--- src/rtl/mul_div_unit.sv ---
// Iterative 32-bit multiply/divide unit with HI/LO result registers.
// Radix-2 shift-add multiply and restoring divide, one bit per cycle,
// 33-cycle latency (32 RUN cycles + FIN), cancel and move-to-HI/LO support.
module mul_div_unit (
  input  logic        clk,
  input  logic        reset_n,
  input  logic        start,
  input  logic [1:0]  op,
  input  logic [31:0] a,
  input  logic [31:0] b,
  input  logic        mthi,
  input  logic        mtlo,
  input  logic [31:0] wdata,
  input  logic        cancel,
  output logic        busy,
  output logic        done,
  output logic [31:0] hi,
  output logic [31:0] lo
);

  typedef enum logic [1:0] {
    IDLE = 2'd0,
    RUN  = 2'd1,
    FIN  = 2'd2
  } state_t;

  state_t      state;
  state_t      state_nxt;
  logic [4:0]  count;
  logic [63:0] acc;       // mult: {partial product, multiplier}; div: {remainder, dividend/quotient}
  logic [31:0] opnd;      // multiplicand (mult) or divisor (div) magnitude
  logic        is_div;
  logic        neg_res;   // product / quotient must be negated
  logic        neg_rem;   // dividend was negative (signed ops only)
  logic        div_zero;

  logic        is_signed;
  logic [31:0] a_mag;
  logic [31:0] b_mag;
  logic        start_ok;
  logic [32:0] sum;
  logic [32:0] rem_sh;
  logic        fits;
  logic [31:0] diff;
  logic [63:0] step;
  logic [63:0] prod_fix;
  logic [31:0] quot_fix;
  logic [31:0] rem_fix;

  // Operand magnitudes, one iteration step and the final sign correction
  always_comb begin
    is_signed = ~op[0];
    a_mag     = (is_signed && a[31]) ? -a : a;
    b_mag     = (is_signed && b[31]) ? -b : b;
    start_ok  = (state == IDLE) && start && !cancel;

    sum    = {1'b0, acc[63:32]} + {1'b0, (acc[0] ? opnd : 32'd0)};
    rem_sh = acc[63:31];
    fits   = rem_sh >= {1'b0, opnd};
    // When the trial subtraction fits, the true difference is below opnd,
    // so the low 32 bits are exact.
    diff   = rem_sh[31:0] - opnd;
    if (is_div)
      step = fits ? {diff, acc[30:0], 1'b1} : {acc[62:0], 1'b0};
    else
      step = {sum, acc[31:1]};

    prod_fix = neg_res ? -acc : acc;
    quot_fix = neg_res ? -acc[31:0] : acc[31:0];
    // With a zero divisor the remainder register ends holding |a|, so
    // restoring the dividend sign reproduces a unmodified.
    rem_fix  = neg_rem ? -acc[63:32] : acc[63:32];
  end

  // State register
  always_ff @(posedge clk) begin
    if (!reset_n)
      state <= IDLE;
    else
      state <= state_nxt;
  end

  // Next-state and busy decode
  always_comb begin
    state_nxt = state;
    busy      = 1'b0;
    case (state)
      IDLE: if (start_ok) state_nxt = RUN;
      RUN: begin
        busy = 1'b1;
        if (cancel)              state_nxt = IDLE;
        else if (count == 5'd31) state_nxt = FIN;
      end
      FIN: begin
        busy      = 1'b1;
        state_nxt = IDLE;
      end
      default: state_nxt = IDLE;
    endcase
  end

  // Datapath: operand capture, iteration, HI/LO writes and done pulse
  always_ff @(posedge clk) begin
    if (!reset_n) begin
      count    <= '0;
      acc      <= '0;
      opnd     <= '0;
      is_div   <= 1'b0;
      neg_res  <= 1'b0;
      neg_rem  <= 1'b0;
      div_zero <= 1'b0;
      hi       <= '0;
      lo       <= '0;
      done     <= 1'b0;
    end else begin
      done <= 1'b0;
      case (state)
        IDLE: begin
          if (start_ok) begin
            count    <= '0;
            is_div   <= op[1];
            opnd     <= op[1] ? b_mag : a_mag;
            acc      <= {32'd0, (op[1] ? a_mag : b_mag)};
            neg_res  <= is_signed && (a[31] ^ b[31]);
            neg_rem  <= is_signed && a[31];
            div_zero <= op[1] && (b == 32'd0);
          end else if (!start) begin
            if (mthi) hi <= wdata;
            if (mtlo) lo <= wdata;
          end
        end
        RUN: begin
          if (!cancel) begin
            acc   <= step;
            count <= count + 5'd1;
          end
        end
        FIN: begin
          if (!cancel) begin
            done <= 1'b1;
            if (is_div) begin
              hi <= rem_fix;
              lo <= div_zero ? '1 : quot_fix;
            end else begin
              hi <= prod_fix[63:32];
              lo <= prod_fix[31:0];
            end
          end
        end
        default: ;
      endcase
    end
  end

endmodule

--- config.mk ---
export PLATFORM = ihp-sg13g2
export DESIGN_NAME = mul_div_unit
export DESIGN_NICKNAME = d
export VERILOG_FILES = /design/src/rtl/mul_div_unit.sv
export SDC_FILE = /design/constraint.sdc
export NUM_CORES = 1
export LEC_CHECK = 0
export BUFFER_PORTS_ARGS = -buffer_cell sg13g2_buf_2
export CAP_MARGIN = 15
export CORE_MARGIN = 24
export CORE_UTILIZATION = 45
export DETAILED_ROUTE_END_ITERATION = 7
export PLACE_DENSITY_LB_ADDON = 0.12
export SYNTH_ARGS = -nofsm -noshare
export SYNTH_HDL_FRONTEND = slang
export SYNTH_SLANG_ARGS = --single-unit
--- constraint.sdc ---
create_clock -name clk -period 7.94 [get_ports clk]
set_input_delay 2.382 -clock clk [delete_from_list [all_inputs] [get_ports clk]]
set_output_delay 2.382 -clock clk [all_outputs]
set_load 0.01 [all_outputs]
==> impl_results.md <==
- Well-Tap Cells: 0
- Data arrival time of the worst path: between 4 and 5 ns
- Number of warnings reported in the yosys synthesis log: 1
- Leakage power figure: ~2100 nW
- Pins over their fanout limit: 1
- Worst r2r dst: acc[63]
- Total iterations of the first detailed-routing run: 5
- Share of the synthesized area in the top cell type: 0.281
- Core Area: around 65000 µm²
- Total power: around 0.0026 W
- Worst hold path type: reg2reg
- Remaining global-route overflow: 0
- Most frequent cells after synthesis: a21oi_1, nor2_1, nand2_1
- Via-per-instance ratio: 6.38
- Post-CTS setup repair buffer count: 0
- Leading cell types by total area after synthesis: dfrbpq_1, a21oi_1, xnor2_1
- CTS tree: done
- Buffers & Inverters on Critical Path: 1
- Insertion delay of the later-clocked pin in the worst-skew pair: approximately 0.39 ns
- Wire length of the first global-routing pass: 124 mm
- Sinks on the clock net: around 170
- I/O pin cnt: 170
- Post-synthesis instance area: around 30000 µm²
- Port bufs: roughly 170
- TritonCTS buffer count: 49
- Required time of the critical path: just over 8 ns
- Post-Syn Area per Cell: ~12 µm²
- Post-layout minimum cycle time: between 4 and 5 ns
- Placed cell areas: around 32000 µm²
- Sequential-to-total area share from yosys stat: 0.281
- Fillcell total: ~4100
- Mapped Cells: about 2500
- Die W: approximately 310 µm
- Worst-path cell chain: buf_2 -> nor4_2 -> nand4_1 -> or4_1 -> nor3_2 -> and3_1 -> and4_1 -> nor2b_1 -> nand3b_1 -> nor3_1 -> nor2b_1 -> o21ai_1 -> a22oi_1 -> nand4_1 -> nand2_1
- Count of final hold-check violations: 0
- Floorplan row count: 67
- Transition time at the pin with the least slew margin: between 0.6 and 0.7 ns
- R2R Path Start: acc[0]
- Area enclosed by the die boundary: between 90000 and 100000 µm²
- Power Density: 77.1 nW/µm²
- Flops & latches, synth: around 170
- Unrepaired setup endpoints after global routing: no
- Post-layout instance area: about 33000 µm²
- Max Clock Skew: 0.0147 ns
- Worst slew margin relative to its limit: 0.759
- Clk Tree Root Cell: buf_8
- Routed vias: between 15000 and 20000
- Tcrit/Tclk final: 0.571
- Detailed-route wire length per cell: 30.4 µm
- Family of cells with the greatest summed delay on the critical path: simple AND/OR/NAND/NOR gates
- Worst-path maximum fanout: 6
- Antenna violations before repair: 0
- # Max-Cap Violations: 0
- Number of DRC violations after detailed-routing iteration 0: between 1000 and 1500
- Number of buffers inserted for hold repair after clock tree synthesis: 0
- Pin count of the biggest net entering global routing: 17
- Achievable Freq: around 220 MHz
- Antenna diode count: 0
- Tot GR Track Use: 0.115
- Area Growth Syn to Fin: 11.4%
- Worst Hold Path Cells: 2
- Final #Nets: 2872
- Post-route ant nets: 0
- Violated checks: max-fanout violations
- Area of all sequential standard cells: around 8400 µm²
- Fin util: 0.512
- Slowest cell delay on critical path: about 0.27 ns
- Placer Congestion: roughly 0.55
- Initial core utilization: 0.459
- Origin of the worst min-delay path: hi[24]
- Via count of the first global-routing pass: roughly 17000
- Final-layout setup total negative slack: 0 ns
- Status: finished with violations
- Clk slew on worst S/H paths: 0.03 ns
- Setup violators final: 0
- Distinct cell type count after synthesis: 37
- Detailed Place HPWL: between 60 and 70 mm
- Crit Path Class: in2reg
- Startpoint kind of the worst setup timing path: input pin
- Number of cells on the worst reg-to-reg path: 18
- Most numerous cell in the Yosys netlist: a21oi_1
- Kind of capture point of the worst setup path: flop
- Slack of the worst reg-to-reg path: 4.38 ns
- Worst-path cell with the longest stage delay: or4_1
- Peak ir drop on the vdd network: around 5.6 mV
- CTS H-Tree Depth: 5
- Area taken by multi-input logic gates: ~19000 µm²
- Height of the chip: 306 µm
- Number of buffers between clock root and the deepest sink: 3
- Instance count after placement with tap cells included: about 2700
- Final Instance Count excl. Fillers: 2778
- Top FF cell, synth: dfrbpq_1
- CTS-repair resized insts: 0
- Number of max-slew violations in the final report: 0
- Endpoint of the worst hold path: hi[24]
- Area leader, netlist: dfrbpq_1
- Drc violations: 0
- Post-Route WL: 84.6 mm
- Fraction of layout instances using a drive strength above 1: 0.0857
[cells by family after synthesis]
kind of cell | Yosys count | share of synthesized area
buffers and inverters | 395 | 0.0980
other | 1 | 0.000242
xor gates and xnor gates | 231 | 0.112
DFF | 172 | 0.281
and+or+nand+nor | 961 | 0.267
AOI/OAI and AO/OA | 672 | 0.220
muxes | 36 | 0.0217
[layout by cell type (no fill, tap or decap), drive strengths merged]
| cell type | Yosys | routed |
|---|---|---|
| nor3 | 69 | 69 |
| tiehi | 1 | 172 |
| nor2b | 43 | 43 |
| or2 | 29 | 29 |
| and4 | 5 | 5 |
| mux2 | 36 | 36 |
| a22oi | 50 | 50 |
| nand3 | 54 | 54 |
| or4 | 11 | 11 |
| nand3b | 5 | 5 |
| nor4 | 25 | 25 |
| a21oi | 316 | 316 |
| nand2b | 43 | 43 |
| xor2 | 72 | 72 |
| inv | 93 | 105 |
| nand4 | 22 | 22 |
| or3 | 9 | 9 |
| and3 | 12 | 12 |
| dfrbpq | 172 | 172 |
| o21ai | 215 | 215 |
| xnor2 | 159 | 159 |
| nand2 | 293 | 293 |
| buf | 302 | 429 |
| nor2 | 309 | 309 |
| a221oi | 49 | 49 |
| and2 | 32 | 32 |
| a21o | 42 | 42 |
[worst max path at each step]
stage	depth (start not counted)	end	from
finish	15	acc[31]	b[0]
global route	15	acc[31]	b[0]
CTS	15	acc[31]	b[0]
detailed placement	15	acc[31]	b[0]
global placement	15	acc[31]	b[0]
floorplan	17	acc[31]	b[1]
[layout make-up]
| type | instances | share of cell area |
|---|---|---|
| Multi-Input combinational cell | 1900 | 0.557 |
| Sequential cell | 172 | 0.252 |
| Timing Repair Buffer | 380 | 0.0915 |
| Clock buffer | 49 | 0.0449 |
| Tie cell | 172 | 0.0373 |
| Inverter | 93 | 0.0152 |
| Clock inverter | 12 | 0.00195 |
[tightest hold or removal path, stage by stage, from the launching register on]
cell and delay [ns]:
dfrbpq_1 0.17, nand2_1 0.04, o21ai_1 0.04
[per-layer routing]
| metal | GRT usage | vias to the layer above | wire [µm] |
|---|---|---|---|
| Metal3 | 0.177 | 744 | 35700 |
| Metal2 | 0.292 | 8126 | 43500 |
| Metal4 | 0.00522 | 17 | 5120 |
| Metal5 | 0 | - | 192 |
| Metal1 | - | 8833 | - |
[sequential cells by signal, summed over array words and instances, names as in the netlist]
register and cells:
state 2, done 1, lo 32, neg_rem 1, neg_res 1, hi 32
opnd 32, div_zero 1, acc 64, is_div 1, count 5
[through the flow]
stage          hold WS [ns]  worst slack [ns]
6_report              0.281              3.41
5_1_grt               0.308              3.15
4_1_cts               0.286              3.44
3_5_place_dp          0.278              3.03
3_3_place_gp          0.274              3.06
2_1_floorplan         0.285              3.45
[power by group]
part | internal, W | switching [W]
registers | 0.00122 | 0.0000361
clock network | 0.000603 | 0.000316
logic | 0.000149 | 0.000254
No activity file was read; power rests on OpenSTA's default activity.
